===== config.mk =====
export PLATFORM = asap7
export DESIGN_NAME = alu_operand_stage_flat
export DESIGN_NICKNAME = d
export VERILOG_FILES = /design/src/rtl/alu_operand_stage_if.sv /design/src/rtl/alu_operand_stage.sv /design/src/flat_wrapper.sv
export SDC_FILE = /design/constraint.sdc
export NUM_CORES = 1
export LEC_CHECK = 0
export BUFFER_PORTS_ARGS = -buffer_cell BUFx3_ASAP7_75t_R
export CORE_ASPECT_RATIO = 0.75
export CORE_MARGIN = 3
export CORE_UTILIZATION = 40
export CORNER = TC
export DETAILED_ROUTE_END_ITERATION = 12
export GPL_ROUTABILITY_DRIVEN = 0
export PLACE_DENSITY = 0.7
export SYNTH_ARGS = -nofsm -noshare
export SYNTH_HDL_FRONTEND = slang
export SYNTH_SLANG_ARGS = --single-unit

===== constraint.sdc =====
# times in ps, capacitances in fF
create_clock -name clk -period 350 [get_ports clk]
set_clock_uncertainty 10 [all_clocks]
set_input_delay 0 -clock clk [delete_from_list [all_inputs] [get_ports clk]]
set_output_delay 0 -clock clk [all_outputs]
set_load 2 [all_outputs]

===== src/rtl/alu_operand_stage_if.sv =====
// Handshake and datapath bundle between the decode side, the forwarding
// sources and the ALU operand stage.
interface alu_operand_stage_if #(
   parameter int WIDTH = 32,
   parameter int RA    = 5
);
   localparam int SW = $clog2(WIDTH);

   logic             flush;
   logic             in_valid;
   logic             in_ready;
   logic [RA-1:0]    in_rs1_addr;
   logic [RA-1:0]    in_rs2_addr;
   logic [RA-1:0]    in_rd_addr;
   logic [WIDTH-1:0] in_rs1_data;
   logic [WIDTH-1:0] in_rs2_data;
   logic [WIDTH-1:0] in_imm;
   logic [WIDTH-1:0] in_pc;
   logic             in_use_imm;
   logic             in_use_pc;
   logic [4:0]       in_alu_control;
   logic             in_is_load;
   logic             mem_wr_en;
   logic [RA-1:0]    mem_rd_addr;
   logic [WIDTH-1:0] mem_data;
   logic             wb_wr_en;
   logic [RA-1:0]    wb_rd_addr;
   logic [WIDTH-1:0] wb_data;
   logic             out_valid;
   logic             out_ready;
   logic [WIDTH-1:0] operand_a;
   logic [WIDTH-1:0] operand_b;
   logic [4:0]       alu_control;
   logic [SW-1:0]    shift_amount;
   logic [WIDTH-1:0] out_rs2_value;
   logic [RA-1:0]    out_rd_addr;
   logic             out_is_load;
   logic [31:0]      stall_count;

   modport master (
      output flush, in_valid, in_rs1_addr, in_rs2_addr, in_rd_addr,
             in_rs1_data, in_rs2_data, in_imm, in_pc, in_use_imm, in_use_pc,
             in_alu_control, in_is_load, mem_wr_en, mem_rd_addr, mem_data,
             wb_wr_en, wb_rd_addr, wb_data, out_ready,
      input  in_ready, out_valid, operand_a, operand_b, alu_control,
             shift_amount, out_rs2_value, out_rd_addr, out_is_load, stall_count
   );

   modport slave (
      input  flush, in_valid, in_rs1_addr, in_rs2_addr, in_rd_addr,
             in_rs1_data, in_rs2_data, in_imm, in_pc, in_use_imm, in_use_pc,
             in_alu_control, in_is_load, mem_wr_en, mem_rd_addr, mem_data,
             wb_wr_en, wb_rd_addr, wb_data, out_ready,
      output in_ready, out_valid, operand_a, operand_b, alu_control,
             shift_amount, out_rs2_value, out_rd_addr, out_is_load, stall_count
   );
endinterface


===== src/rtl/alu_operand_stage.sv =====
// ID/EX register stage: captures decoded instructions, forwards from EX/MEM
// and MEM/WB into the ALU operands, and inserts one bubble on load-use.
module alu_operand_stage #(
   parameter int WIDTH = 32,
   parameter int RA    = 5
) (
   input logic               clk,
   input logic               rst,
   alu_operand_stage_if.slave bus
);
   localparam int SW = $clog2(WIDTH);

   typedef enum logic {EMPTY = 1'b0, FULL = 1'b1} state_t;

   state_t           state_q, state_d;
   logic [RA-1:0]    rs1_addr_q, rs1_addr_d;
   logic [RA-1:0]    rs2_addr_q, rs2_addr_d;
   logic [RA-1:0]    rd_addr_q, rd_addr_d;
   logic [WIDTH-1:0] rs1_val_q, rs1_val_d;
   logic [WIDTH-1:0] rs2_val_q, rs2_val_d;
   logic [WIDTH-1:0] imm_q, imm_d;
   logic [WIDTH-1:0] pc_q, pc_d;
   logic             use_imm_q, use_imm_d;
   logic             use_pc_q, use_pc_d;
   logic             is_load_q, is_load_d;
   logic [4:0]       alu_ctl_q, alu_ctl_d;
   logic [31:0]      stall_count_q, stall_count_d;

   logic             advance;
   logic             hz;
   logic [WIDTH-1:0] fwd_rs1;
   logic [WIDTH-1:0] fwd_rs2;
   logic [WIDTH-1:0] op_b;

   // EX/MEM wins over MEM/WB because it carries the younger write.
   function automatic logic [WIDTH-1:0] forward(
      input logic [RA-1:0]    addr,
      input logic [WIDTH-1:0] held,
      input logic             m_en,
      input logic [RA-1:0]    m_rd,
      input logic [WIDTH-1:0] m_data,
      input logic             w_en,
      input logic [RA-1:0]    w_rd,
      input logic [WIDTH-1:0] w_data
   );
      if (addr == '0)                 return '0;
      else if (m_en && m_rd == addr)  return m_data;
      else if (w_en && w_rd == addr)  return w_data;
      else                            return held;
   endfunction

   assign advance = (state_q == EMPTY) || bus.out_ready;
   assign hz = bus.in_valid && (state_q == FULL) && is_load_q && (rd_addr_q != '0) &&
               ((rd_addr_q == bus.in_rs1_addr) ||
                ((rd_addr_q == bus.in_rs2_addr) && !bus.in_use_imm));
   assign bus.in_ready = bus.flush || (advance && !hz);

   always_comb begin
      state_d       = state_q;
      rs1_addr_d    = rs1_addr_q;
      rs2_addr_d    = rs2_addr_q;
      rd_addr_d     = rd_addr_q;
      rs1_val_d     = rs1_val_q;
      rs2_val_d     = rs2_val_q;
      imm_d         = imm_q;
      pc_d          = pc_q;
      use_imm_d     = use_imm_q;
      use_pc_d      = use_pc_q;
      is_load_d     = is_load_q;
      alu_ctl_d     = alu_ctl_q;
      stall_count_d = stall_count_q;

      if (bus.flush) begin
         state_d = EMPTY;
      end else if (advance && hz) begin
         state_d = EMPTY;
         if (stall_count_q != 32'hFFFF_FFFF) begin
            stall_count_d = stall_count_q + 32'd1;
         end
      end else if (advance) begin
         if (bus.in_valid) begin
            state_d    = FULL;
            rs1_addr_d = bus.in_rs1_addr;
            rs2_addr_d = bus.in_rs2_addr;
            rd_addr_d  = bus.in_rd_addr;
            // Same-cycle register-file write would otherwise be missed.
            rs1_val_d  = (bus.wb_wr_en && bus.wb_rd_addr != '0 && bus.wb_rd_addr == bus.in_rs1_addr)
                         ? bus.wb_data : bus.in_rs1_data;
            rs2_val_d  = (bus.wb_wr_en && bus.wb_rd_addr != '0 && bus.wb_rd_addr == bus.in_rs2_addr)
                         ? bus.wb_data : bus.in_rs2_data;
            imm_d      = bus.in_imm;
            pc_d       = bus.in_pc;
            use_imm_d  = bus.in_use_imm;
            use_pc_d   = bus.in_use_pc;
            is_load_d  = bus.in_is_load;
            alu_ctl_d  = bus.in_alu_control;
         end else begin
            state_d = EMPTY;
         end
      end
   end

   always_ff @(posedge clk) begin
      if (rst) begin
         state_q       <= EMPTY;
         rs1_addr_q    <= '0;
         rs2_addr_q    <= '0;
         rd_addr_q     <= '0;
         rs1_val_q     <= '0;
         rs2_val_q     <= '0;
         imm_q         <= '0;
         pc_q          <= '0;
         use_imm_q     <= 1'b0;
         use_pc_q      <= 1'b0;
         is_load_q     <= 1'b0;
         alu_ctl_q     <= '0;
         stall_count_q <= '0;
      end else begin
         state_q       <= state_d;
         rs1_addr_q    <= rs1_addr_d;
         rs2_addr_q    <= rs2_addr_d;
         rd_addr_q     <= rd_addr_d;
         rs1_val_q     <= rs1_val_d;
         rs2_val_q     <= rs2_val_d;
         imm_q         <= imm_d;
         pc_q          <= pc_d;
         use_imm_q     <= use_imm_d;
         use_pc_q      <= use_pc_d;
         is_load_q     <= is_load_d;
         alu_ctl_q     <= alu_ctl_d;
         stall_count_q <= stall_count_d;
      end
   end

   assign fwd_rs1 = forward(rs1_addr_q, rs1_val_q, bus.mem_wr_en, bus.mem_rd_addr, bus.mem_data,
                            bus.wb_wr_en, bus.wb_rd_addr, bus.wb_data);
   assign fwd_rs2 = forward(rs2_addr_q, rs2_val_q, bus.mem_wr_en, bus.mem_rd_addr, bus.mem_data,
                            bus.wb_wr_en, bus.wb_rd_addr, bus.wb_data);
   assign op_b    = use_imm_q ? imm_q : fwd_rs2;

   assign bus.out_valid     = (state_q == FULL);
   assign bus.operand_a     = use_pc_q ? pc_q : fwd_rs1;
   assign bus.operand_b     = op_b;
   assign bus.shift_amount  = op_b[SW-1:0];
   assign bus.out_rs2_value = fwd_rs2;
   assign bus.alu_control   = alu_ctl_q;
   assign bus.out_rd_addr   = rd_addr_q;
   assign bus.out_is_load   = is_load_q;
   assign bus.stall_count   = stall_count_q;
endmodule


===== src/flat_wrapper.sv =====
// flat-port wrapper written by rule: the top's interface ports become plain ports
module alu_operand_stage_flat 
#(
   parameter int WIDTH = 32,
   parameter int RA    = 5
)
  (clk, rst, bus_flush, bus_in_valid, bus_in_rs1_addr, bus_in_rs2_addr, bus_in_rd_addr, bus_in_rs1_data, bus_in_rs2_data, bus_in_imm, bus_in_pc, bus_in_use_imm, bus_in_use_pc, bus_in_alu_control, bus_in_is_load, bus_mem_wr_en, bus_mem_rd_addr, bus_mem_data, bus_wb_wr_en, bus_wb_rd_addr, bus_wb_data, bus_out_ready, bus_in_ready, bus_out_valid, bus_operand_a, bus_operand_b, bus_alu_control, bus_shift_amount, bus_out_rs2_value, bus_out_rd_addr, bus_out_is_load, bus_stall_count);
  alu_operand_stage_if #(.WIDTH(WIDTH), .RA(RA)) bus_i ();
  input logic clk;
  input logic rst;
  input wire logic [$bits(bus_i.flush)-1:0] bus_flush;
  input wire logic [$bits(bus_i.in_valid)-1:0] bus_in_valid;
  input wire logic [$bits(bus_i.in_rs1_addr)-1:0] bus_in_rs1_addr;
  input wire logic [$bits(bus_i.in_rs2_addr)-1:0] bus_in_rs2_addr;
  input wire logic [$bits(bus_i.in_rd_addr)-1:0] bus_in_rd_addr;
  input wire logic [$bits(bus_i.in_rs1_data)-1:0] bus_in_rs1_data;
  input wire logic [$bits(bus_i.in_rs2_data)-1:0] bus_in_rs2_data;
  input wire logic [$bits(bus_i.in_imm)-1:0] bus_in_imm;
  input wire logic [$bits(bus_i.in_pc)-1:0] bus_in_pc;
  input wire logic [$bits(bus_i.in_use_imm)-1:0] bus_in_use_imm;
  input wire logic [$bits(bus_i.in_use_pc)-1:0] bus_in_use_pc;
  input wire logic [$bits(bus_i.in_alu_control)-1:0] bus_in_alu_control;
  input wire logic [$bits(bus_i.in_is_load)-1:0] bus_in_is_load;
  input wire logic [$bits(bus_i.mem_wr_en)-1:0] bus_mem_wr_en;
  input wire logic [$bits(bus_i.mem_rd_addr)-1:0] bus_mem_rd_addr;
  input wire logic [$bits(bus_i.mem_data)-1:0] bus_mem_data;
  input wire logic [$bits(bus_i.wb_wr_en)-1:0] bus_wb_wr_en;
  input wire logic [$bits(bus_i.wb_rd_addr)-1:0] bus_wb_rd_addr;
  input wire logic [$bits(bus_i.wb_data)-1:0] bus_wb_data;
  input wire logic [$bits(bus_i.out_ready)-1:0] bus_out_ready;
  output wire logic [$bits(bus_i.in_ready)-1:0] bus_in_ready;
  output wire logic [$bits(bus_i.out_valid)-1:0] bus_out_valid;
  output wire logic [$bits(bus_i.operand_a)-1:0] bus_operand_a;
  output wire logic [$bits(bus_i.operand_b)-1:0] bus_operand_b;
  output wire logic [$bits(bus_i.alu_control)-1:0] bus_alu_control;
  output wire logic [$bits(bus_i.shift_amount)-1:0] bus_shift_amount;
  output wire logic [$bits(bus_i.out_rs2_value)-1:0] bus_out_rs2_value;
  output wire logic [$bits(bus_i.out_rd_addr)-1:0] bus_out_rd_addr;
  output wire logic [$bits(bus_i.out_is_load)-1:0] bus_out_is_load;
  output wire logic [$bits(bus_i.stall_count)-1:0] bus_stall_count;
  assign bus_i.flush = bus_flush;
  assign bus_i.in_valid = bus_in_valid;
  assign bus_i.in_rs1_addr = bus_in_rs1_addr;
  assign bus_i.in_rs2_addr = bus_in_rs2_addr;
  assign bus_i.in_rd_addr = bus_in_rd_addr;
  assign bus_i.in_rs1_data = bus_in_rs1_data;
  assign bus_i.in_rs2_data = bus_in_rs2_data;
  assign bus_i.in_imm = bus_in_imm;
  assign bus_i.in_pc = bus_in_pc;
  assign bus_i.in_use_imm = bus_in_use_imm;
  assign bus_i.in_use_pc = bus_in_use_pc;
  assign bus_i.in_alu_control = bus_in_alu_control;
  assign bus_i.in_is_load = bus_in_is_load;
  assign bus_i.mem_wr_en = bus_mem_wr_en;
  assign bus_i.mem_rd_addr = bus_mem_rd_addr;
  assign bus_i.mem_data = bus_mem_data;
  assign bus_i.wb_wr_en = bus_wb_wr_en;
  assign bus_i.wb_rd_addr = bus_wb_rd_addr;
  assign bus_i.wb_data = bus_wb_data;
  assign bus_i.out_ready = bus_out_ready;
  assign bus_in_ready = bus_i.in_ready;
  assign bus_out_valid = bus_i.out_valid;
  assign bus_operand_a = bus_i.operand_a;
  assign bus_operand_b = bus_i.operand_b;
  assign bus_alu_control = bus_i.alu_control;
  assign bus_shift_amount = bus_i.shift_amount;
  assign bus_out_rs2_value = bus_i.out_rs2_value;
  assign bus_out_rd_addr = bus_i.out_rd_addr;
  assign bus_out_is_load = bus_i.out_is_load;
  assign bus_stall_count = bus_i.stall_count;
  alu_operand_stage #(.WIDTH(WIDTH), .RA(RA)) u_core (.clk(clk), .rst(rst), .bus(bus_i));
endmodule

Word level (Yosys, flattened, before mapping). Index checks and enable logic that the tools add are counted.

Bits of input ports: 232. Bits in registers: 184. Output and inout bits: 146.

Bitwise gates (word level): 3. Mux-type cells: 11. Equality and inequality tests: 9. Add/sub/neg operators: 1. Reduce and logical (&&, ||, !) cells: 26.

Operators by type and width (count): 2-to-1 mux 32 bit (10); == test 5 bit (8); adder 32 x 1 -> 32 bit (second input constant) (1); inequality test 32 bit (second input constant) (1); logical AND 1 bit (14); logical NOT 5 bit (2); nonzero test 5 bit (2); AND reduction 4 bit (1); logical OR 1 bit (3); NOT 1 bit (3); AND reduction 3 bit (1); OR reduction 3 bit (1); logical NOT 1 bit (2); 2-to-1 mux 1 bit (1).

Logic depth before layout (Yosys ltp). Gate-level depths: netlist of the first run.

Word-level depth: 7. Gate-level depth with buffers: 10. Depth with buffers taken out: 6.

Worst setup path before layout of the first run. No wires, ideal clock.

Kind: register to register. Start point: register u_core.stall_count_q[0], in the netlist u_core.bus.stall_count[0]. End point: register u_core.stall_count_q[13], in the netlist u_core.bus.stall_count[13]. Path slack: 3.0 ps. Stages on the path, launching flop included: 10. Period minus slack after synthesis: 347.0 ps. Arrival: 316.8 ps. Setup time: 20.2 ps. Cell sequence: DFFHQNx1 > OR4x2 > OR2x2 > BUFx6f > OR5x1 > AND3x1 > BUFx6f > BUFx12f > NAND2x2 > AND3x2.

Cells in the longest elaborated chain, start to end: 2. Elaborated cells on any way between the ends: 3.

Ends and longest elaborated chain: start, declared (RTL line alu_operand_stage.sv:27) `logic [31:0] stall_count_q, stall_count_d;`; start signal, assigned (RTL line alu_operand_stage.sv:131) `stall_count_q <= stall_count_d;`; branches (longest 2 deep; another with adder 32 x 1 -> 32 bit).

Parallel ways; which one is timed is not known. A chain may end at the register's enable or synchronous reset.

Worst setup path in the final report of the first run.
Start point: register u_core.rs1_addr_q[1]. End point: output bus_operand_a[17].

Cells in the longest elaborated chain, start to end: 6. Elaborated cells on any way between the ends: 9.

Ends and longest elaborated chain: start, declared (RTL line alu_operand_stage.sv:16) `logic [RA-1:0] rs1_addr_q, rs1_addr_d;`; start signal, assigned (RTL line alu_operand_stage.sv:120) `rs1_addr_q <= rs1_addr_d;`; == test 5 bit (RTL line alu_operand_stage.sv:48) `else if (w_en && w_rd == addr) return w_data;`; logical AND 1 bit (RTL line alu_operand_stage.sv:48); 2-to-1 mux 32 bit (RTL line alu_operand_stage.sv:48); 2-to-1 mux 32 bit (RTL line alu_operand_stage.sv:47) `else if (m_en && m_rd == addr) return m_data;`; 2-to-1 mux 32 bit (*) (RTL line alu_operand_stage.sv:46) `if (addr == '0) return '0;`; 2-to-1 mux 32 bit (*) (RTL line alu_operand_stage.sv:142) `assign bus.operand_a = use_pc_q ? pc_q : fwd_rs1;`; end, declared (RTL line flat_wrapper.sv:33) `output wire logic [$bits(bus_i.operand_a)-1:0] bus_operand_a;`.

Mark *: on every way between the ends. The rest lies on a longest branch, timed or not.

==> impl_metrics.toml, run 1 <==
[final_layout]
final_nets = 2568
antenna_cells = 0
drive_gt1_share_pct = 66.03
fillers = 1898
post-route-util_pct = 63.00
area_growth_pct = 54.21

[grt]
grt_overflow_total = 0
grt_max_degree = 62
grt_pass1_vias = 15190
grt_pass1_wl_mm = 9.240
gr-usage-all-layers_pct = 10.57

[yosys]
ys_ff_latch = 184
synthArstFlopShare_pct = 0
syn_nets = 1593
synthTopCellsByCount = "OA211x2, NAND2x1, DFFHQNx1, AO21x1, AND2x2"
syn_inst = 1361
synth_most_common_cell = "OA211x2"
synth-main-ff-cell = "DFFHQNx1"
yosysTopAreaCellShare_pct = 31.49
ys_warn_count = 1
synth_top_area_cell = "DFFHQNx1"
ys_seq_area_share_pct = 31.49
ys_top_cells_by_area = "DFFHQNx1, OA211x2, NAND2x1, AO21x1, AND2x2"
synth.distinct_cells = 37
post_synth.cell_area_avg_um2 = 0.1252
syn_area_um2 = 170.4

[timing]
hold_slack_ps = 5.178
finalSetupTns_ps = -6072
fin_crit_ps = 416.8
setup_violations = 205
maxSlewViolCount = 0
relSlewSlack_pct = 38.58
worst_pin_slew_ps = 196.5
rsz0062_at_grt = "true"
fmax_mhz = 2399
fin_ws_ps = -66.81
hold_violations = 0
period_share_pct = 119.1

[critical_path]
arrival_ps = 407
critPathMaxFanout = 9
criticalPathCategory = "flop to output pin"
path_delay_family = "compound AO/OA/AOI/OAI gates"
setup.worst_path.start_class = "flop"
critPathSlowestCell = "DFFHQNx1"
path_buf_inv = 3
r2r_start = "u_core.bus.out_rd_addr[4]"
critPathLaunch = "u_core.rs1_addr_q[1]"
timing.critical_path.mode_cell = "OA211x2"
worstSetupEndpointType = "output pin"
path_cells = "XOR2x2 -> OA211x2 -> AND4x2 -> BUFx6f -> BUFx12f -> NAND2x1 -> OA211x2 -> OAI22x1 -> BUFx3"
max_stage_delay_ps = 64
required_ps = 340

[floorplan]
io_pins = 378
die_area_um2 = 712.1
core_area_um2 = 417.0
initial_core_util_pct = 40.86
row_count = 65
chipWidth_um = 29.83
die_y_um = 23.87

[hold_path]
hold_path_class = "input port to flop"
hold_path_startpoint = "bus_in_pc[16]"

[clock_network]
cts_max_level = 4
cts_sinks = 184
worstSkewPairLatency_ps = 82
cts_buffers = 17
cts_tree = "done"
clock-root-buffer = "BUFx8"
path_clk_slew_ps = 17
cts_max_path_buffers = 2

[detailed_routing]
drc = 0
drt_pass1_iterations = 4
wl_m2_mm = 2.294
drtAntennaViolNets = 0
routedWlPerCell_um = 2.846
wirelength_mm = 7.056
vias = 18340
initialDrtViolationCount = 433
wl_m4_mm = 1.073
wl_m3_mm = 3.143
viasPerCell = 7.397

[outcome]
outcome = "complete, but fails checks"
violations = "setup timing"

[power]
p_leak_nw = 273.0
ir_drop_mv = 3.741
powerDensity_nw_per_um2 = 7765

[run]
drv_cap = 0

[placed_design]
place_hpwl_mm = 4.740
io_buffers = 377
worst min-delay path: cells and delay by family:
family | cells | cell delay (ps)
compound gates | 1 | 30
buf+inv | 5 | 82
final cells by class:
type / instances / area (um2) / area share [%]
Multi-Input combinational cell: 996 / 102.8 / 39.15
Timing Repair Buffer: 1084 / 91.52 / 34.84
Sequential cell: 184 / 53.71 / 20.45
Clock buffer: 21 / 6.269 / 2.386
Tap cell: 130 / 3.791 / 1.443
Inverter: 53 / 2.347 / 0.8935
Clock inverter: 11 / 2.231 / 0.8491
path summary, 6_finish.rpt:
check        cells past startpoint  slack (ps)                         end
max                              9         -67           bus_operand_a[17]
max reg2reg                     10         -16              u_core.pc_q[8]
min reg2reg                      1          54  u_core.bus.stall_count[31]
min                              6           5             u_core.pc_q[16]
report_power, final:
group	leakage (nW)	internal, mW	switching [mW]
registers	41.4	0.671	0.0335
clock network	11.4	0.401	0.298
logic	220	0.367	0.270
total	273	1.44	0.601
metrics by stage:
step           setup slack (ps)  total power [mW]  area, um2  std cells
3_3_place_gp              16.97             1.206      204.2       1826
5_1_grt                  -77.94             2.083      262.7       2479
3_5_place_dp              11.84             1.209      204.2       1826
6_report                 -66.81             2.040      262.7       2479
2_1_floorplan             3.026             1.039      170.4       1361
4_1_cts                  -65.41             1.972      241.9       2240
cell families after synthesis:
kind of cell,synth area share (%)
buffers and inverters,8.584
AO/OA/AOI/OAI,30.94
flip-flops,31.49
AND/OR/NAND/NOR,26.07
XOR/XNOR,2.918
layout by cell type, fill, tap and decap left out, types with 32 or more instances in the layout:
cell	count
BUFx2	591
BUFx3	435
OA211x2	221
NAND2x1	190
DFFHQNx1	180
AO21x1	112
AND2x2	102
NOR2x1	81
INVx1	52
OA21x2	44
OR3x1	42
OAI21x1	38
OAI22x1	32
layer usage:
layer  track usage (%)  share of wire [%]
M2               21.65                 33
M3               18.97                 45
M4               6.194                 15
M5               5.120                7.5
M6              0.1697                  0
M7              0.1111               0.17
state kept, by name, indices dropped and copies added (netlist names), 5 cells and up:
register                flops
u_core.rs2_val_q           32
u_core.rs1_addr_q           5
u_core.imm_q               32
u_core.pc_q                32
u_core.rs2_addr_q           5
u_core.rs1_val_q           32
u_core.bus.stall_count     32
u_core.bus.alu_control      5
u_core.bus.out_rd_addr      5
repair_timing:
item / 4_1_cts / 5_1_grt
gates resized for setup: 24 / 54
pin swaps: 1 / 25
setup buffers: 4 / 12
hold endpoints to repair: 167 / 150
hold buffers: 374 / 217
gates cloned: 4 / 10
endpoints found under the setup margin: 101 / 181
No activity file was read; power rests on OpenSTA's default activity.
==> inputs of run 2 (changes only) <==
ABC_AREA = 1   (was default)
PLACE_DENSITY = 0.69   (was 0.7)
==> run 2 against run 1 <==
Compared with the run above: the run still ends with setup timing unresolved; critical endpoint is now bus_operand_b[25]; routed wire length up 6.4%; cell count increased by 20%; total power is 5.5% higher; combinational power up 18%; register-to-register slack better by 7 ps; highest routed layer is now M6; largest power group is now combinational cells.
==> impl_metrics.toml, run 2 <==
[detailed_routing]
viasPerCell = 6.694
vias = 19900
drtAntennaViolNets = 0
drt_pass1_iterations = 4
drc = 0
wirelength_mm = 7.507
initialDrtViolationCount = 224
routedWlPerCell_um = 2.526

[power]
p_leak_nw = 299.0
power_mw = 2.152
ir_drop_mv = 4.000
powerDensity_nw_per_um2 = 7070

[yosys]
synthArstFlopShare_pct = 0
synthTopCellsByCount = "OAI21x1, NOR2x1, DFFHQNx1, INVx1, AOI21x1"
ys_ff_latch = 184
syn_inst = 1622
syn_nets = 1854
synth_top_area_cell = "DFFHQNx1"
synth-main-ff-cell = "DFFHQNx1"
synth_most_common_cell = "OAI21x1"
ys_seq_area_share_pct = 27.61
synth.distinct_cells = 37
post_synth.cell_area_avg_um2 = 0.1198
ys_warn_count = 1
ys_top_cells_by_area = "DFFHQNx1, OAI21x1, AOI21x1, NOR2x1, NAND2x1"
syn_area_um2 = 194.3
yosysTopAreaCellShare_pct = 27.61

[final_layout]
fillers = 2043
seqCellArea_um2 = 53.71
antenna_cells = 0
final_cell_mix = "BUFx2, BUFx3, OAI21x1"
area_growth_pct = 56.62
drive_gt1_share_pct = 54.27
layout_commonest_cell = "BUFx2"
final_nets = 3019
multiInputGateArea_um2 = 122.3
stdcell_count = 2972
post-route-util_pct = 64.36

[critical_path]
arrival_ps = 393
critPathSlowestCell = "DFFHQNx1"
reg2reg_to = "u_core.rs1_val_q[14]"
ff2ff_path_depth = 11
r2r_start = "u_core.bus.out_rd_addr[1]"
r2r_slack_ps = -9
critPathMaxFanout = 10
max_stage_delay_ps = 64
setup.worst_path.start_class = "flop"
path_cells = "XNOR2x2 -> OR3x1 -> OR2x6 -> BUFx12f -> NAND2x1 -> OA21x2 -> OAI21x1 -> AOI21x1 -> BUFx3"
criticalPathCategory = "flop to output pin"
worstSetupEndpointType = "output pin"
required_ps = 340

[run]
drv_cap = 0

[placed_design]
post-place-cells = 2133
place_hpwl_mm = 5.033
dpl_worst_slack_ps = -2.012
io_buffers = 377

[timing]
fin_ws_ps = -52.61
setup_violations = 127
hold_violations = 0
fmax_mhz = 2484
fin_crit_ps = 402.6
period_share_pct = 115.0
worst_pin_slew_ps = 250.3
relSlewSlack_pct = 21.78
rsz0062_at_grt = "true"
maxSlewViolCount = 0

[floorplan]
initial_core_util_pct = 41.09
io_pins = 378
die_y_um = 25.09
core_area_um2 = 472.8
die_area_um2 = 789.0
row_count = 69
chipWidth_um = 31.45

[clock_network]
cts_max_level = 4
cts_buffers = 17
cts_sinks = 184
clock-root-buffer = "BUFx8"
cts_tree = "done"
path_clk_slew_ps = 14
cts_max_path_buffers = 2
worstSkewPairLatency_ps = 84

[grt]
grt_max_degree = 87
grt_pass1_vias = 16930
gr-usage-all-layers_pct = 10.03
grt_pass1_wl_mm = 9.917
grt_overflow_total = 0

[hold_path]
hold_path_startpoint = "bus_in_imm[17]"
hold_path_class = "input port to flop"
min_path_cells = 7
holdPathEnd = "u_core.imm_q[17]"

[outcome]
outcome = "complete, but fails checks"
violations = "setup timing"
## run 2: cell types whose count changed after synthesis, moves of 21 or more
cell	previous run	this run
NAND2x1	195	153
OA211x2	221	1
OA21x2	44	66
NAND2x2	1	24
AND2x2	103	8
OR3x1	42	7
OAI21x1	38	223
NOR2x1	81	218
INVx1	53	184
NOR2x2	0	21
AOI21x1	15	178
## run 2: area by class of cell
cell class	count	share of cell area [%]
clock buffers	25	2.228
clock inverters	6	0.2587
inverters	191	2.827
multi-input cells	1121	40.17
flip-flops and latches	184	17.65
well taps	173	1.658
repair buffers	1272	35.21
## run 2: through the flow
stage	setup TNS (ps)	cell area, um2	hold WS (ps)
after floorplan	0	194.3	-2.597
after global placement	0	231.3	13.33
after detailed placement	-2.698	231.3	13.22
after CTS	-4561	275.1	-51.83
after global routing	-6198	304.3	-0.6862
final	-4387	304.3	0.02730
## run 2: logic make-up after synthesis
group                     count (synthesis)  synth area share, %
DFF                                     184                27.61
buffers and inverters                   318                10.20
and+or+nand+nor                         460                22.72
xor gates and xnor gates                 59                4.885
AOI/OAI and AO/OA                       601                34.58
## run 2: power breakdown
part | switching, mW | internal (mW) | total, mW
logic | 0.358 | 0.392 | 0.751
clock network | 0.282 | 0.415 | 0.697
registers | 0.0330 | 0.670 | 0.703
## run 2: worst max-delay path by stage
stage                                             to  depth (start not counted)                  startpoint  slack [ps]
final                              bus_operand_b[25]                          9        u_core.rs2_addr_q[0]         -53
after global routing                bus_operand_b[0]                          9        u_core.rs2_addr_q[0]         -66
after CTS                          bus_operand_b[14]                          9        u_core.rs2_addr_q[0]         -53
after detailed placement   u_core.bus.stall_count[7]                         11  u_core.bus.stall_count[13]          -2
after global placement     u_core.bus.stall_count[7]                         11  u_core.bus.stall_count[12]           3
after floorplan           u_core.bus.stall_count[29]                         11   u_core.bus.stall_count[0]           7
## run 2: critical path: cells and delay by family (launching register included)
kind	cells	cell delay (ps)
xor+xnor	1	40
simple gates	3	80
flops	1	64
buf+inv	2	50
compound gates	3	60
## run 2: repair_timing
item	in CTS	in global routing
gates cloned	12	6
endpoints found under the setup margin	119	162
setup buffers	6	23
pin swaps	8	36
hold buffers	438	335
resized for setup	61	49
hold endpoints to repair	184	161
## run 2: metal layers
| metal | routed length (um) | global-route usage (%) | vias to the layer above |
|---|---|---|---|
| M1 | - | - | 7562 |
| M2 | 2359 | 20.74 | 10460 |
| M3 | 3427 | 18.07 | 1542 |
| M4 | 1222 | 6.276 | 319 |
| M5 | 496 | 4.291 | 14 |
| M6 | 1 | 0 | 0 |
| M7 | 0 | 0 | - |
==> inputs of run 3 (changes only) <==
ABC_AREA = default   (was 1)
CORE_UTILIZATION = 30   (was 40)
PLACE_DENSITY = 0.57   (was 0.69)
==> run 3 against run 2 <==
Compared with the run above: the flow still finishes with violations (setup timing); critical path type unchanged; cell count fell by 14%; global-route usage fell by 0.94 points; hold slack improved by 4.2 ps; worst setup slack got worse by 18 ps.
==> impl_metrics.toml, run 3 (synthesis results as in run 1) <==
[outcome]
outcome = "complete, but fails checks"
violations = "setup timing"

[final_layout]
area_growth_pct = 59.04
stdcell_count = 2567
final_nets = 2599
fillers = 2677
final_cell_mix = "BUFx2, BUFx3, OA211x2"
layout_commonest_cell = "BUFx2"
drive_gt1_share_pct = 66.96
post-route-util_pct = 48.68
antenna_cells = 0
finalInstanceArea_um2 = 271.0

[critical_path]
critPathMaxFanout = 5
r2r_start = "u_core.bus.out_rd_addr[1]"
reg2reg_to = "u_core.rs1_val_q[30]"
ff2ff_path_depth = 7
r2r_slack_ps = -3
worstSetupEndpointType = "output pin"
arrival_ps = 410
required_ps = 340
setup.worst_path.start_class = "flop"
criticalPathCategory = "flop to output pin"

[placed_design]
io_buffers = 377
place_hpwl_mm = 5.051
post-place-cells = 1876
dpl_cell_area_um2 = 205.6
dpl_worst_slack_ps = -0.1796

[grt]
gr-usage-all-layers_pct = 9.085
grt_pass1_vias = 15530
grt_max_degree = 67
grt_overflow_total = 0
grt_pass1_wl_mm = 9.779

[run]
drv_cap = 0

[power]
p_leak_nw = 290.5
p_seq_share_pct = 34.4
internal_power_mw = 1.446
p_comb_share_pct = 32.3
clockPowerShare_pct = 33.3
p_sw_share_pct = 29.33
p_sw_mw = 0.6005
powerDensity_nw_per_um2 = 7555
ir_drop_mv = 6.034

[hold_path]
holdPathEnd = "u_core.rs2_val_q[7]"
hold_path_class = "input port to flop"
min_path_cells = 6
hold_path_startpoint = "bus_in_rs2_data[7]"

[clock_network]
worstSkewPairLatency_ps = 84
cts_sinks = 184
cts_buffers = 17
clock-root-buffer = "BUFx8"
cts_max_path_buffers = 2
path_clk_slew_ps = 16
cts_tree = "done"
cts_max_level = 4

[floorplan]
initial_core_util_pct = 30.61
io_pins = 378
row_count = 75
core_area_um2 = 556.6
die_y_um = 26.64
chipWidth_um = 33.52
die_area_um2 = 892.8

[timing]
fin_crit_ps = 420.1
maxSlewViolCount = 0
period_share_pct = 120.0
fin_ws_ps = -70.13
setup_violations = 128
worst_pin_slew_ps = 221.7
rsz0062_at_grt = "true"
hold_violations = 0
hold_slack_ps = 4.187
relSlewSlack_pct = 30.72
fmax_mhz = 2380

[detailed_routing]
initialDrtViolationCount = 354
routedWlPerCell_um = 2.908
drtAntennaViolNets = 0
drt_pass1_iterations = 4
viasPerCell = 7.133
wirelength_mm = 7.466
wl_m3_mm = 3.241
wl_m4_mm = 1.011
drc = 0
vias = 18310
wl_m2_mm = 2.711
## run 3: cell types whose count changed in the layout (fill, tap and decap cells not counted), moves of 22 or more
| cell | previous run | this run |
|---|---|---|
| AND2x2 | 8 | 101 |
| AOI21x1 | 178 | 15 |
| BUFx2 | 766 | 606 |
| BUFx3 | 439 | 406 |
| BUFx6f | 34 | 61 |
| INVx1 | 182 | 52 |
| NAND2x1 | 138 | 192 |
| NAND2x2 | 40 | 4 |
| NOR2x1 | 217 | 65 |
| OA211x2 | 1 | 221 |
| OA21x2 | 66 | 44 |
| OAI21x1 | 223 | 38 |
| OR3x1 | 6 | 42 |
## run 3: per-layer routing
layer  part of all wire (%)  track usage, %
M5                      6.6           4.248
M3                       43           15.85
M6                    0.054               0
M7                        0               0
M4                       14           5.240
M2                       36           19.60
## run 3: per-stage QoR
stage	TNS, ps	power, mW
4_1_cts	-6204	1.982
6_report	-5968	2.047
3_5_place_dp	-0.1796	1.210
5_1_grt	-7641	2.096
2_1_floorplan	0	1.039
3_3_place_gp	0	1.208
## run 3: worst max path at each step
stage	start	to	slack [ps]	cells after the start
6_report	u_core.rs2_addr_q[1]	bus_out_rs2_value[18]	-70	9
5_1_grt	u_core.rs1_addr_q[1]	bus_operand_a[28]	-83	9
4_1_cts	u_core.rs2_addr_q[1]	bus_out_rs2_value[24]	-70	9
3_3_place_gp	u_core.bus.out_rd_addr[1]	u_core.use_pc_q	2	8
2_1_floorplan	u_core.bus.stall_count[0]	u_core.bus.stall_count[13]	3	9
3_5_place_dp	u_core.bus.out_rd_addr[1]	u_core.rs1_val_q[14]	-0.2	8
## run 3: cell type report
cell class	count	area [um2]	area share (%)
clock buffers	21	6.182	2.282
repair buffers	1115	98.27	36.27
well taps	188	5.482	2.023
inverters	53	2.347	0.8663
flip-flops and latches	184	53.68	19.81
multi-input cells	996	103.6	38.22
clock inverters	10	1.429	0.5273
## run 3: power groups by stage
stage          combinational [mW]  sequential, mW  clock, mW
3_3_place_gp                0.487           0.721          0
2_1_floorplan               0.321           0.718          0
4_1_cts                     0.592           0.703      0.686
5_1_grt                     0.684           0.705      0.707
3_5_place_dp                0.489           0.721          0
6_report                    0.660           0.704      0.682
## run 3: worst max-delay path, cell delays in order, from the launching register on
cell and delay (ps):
DFFHQNx1 56, XOR2x2 31, OA211x2 34, AND4x2 24, BUFx6f 25, BUFx4 33, AND2x2 22, OR3x1 35
OA211x2 41, BUFx6f 20
## run 3: repair_timing
item / CTS / global route
resized for setup: 89 / 43
hold buffers: 388 / 218
setup endpoints to repair: 153 / 229
pin swaps: 67 / 60
hold endpoints to repair: 164 / 147
cloned: 12 / 9
setup buffers: 16 / 19
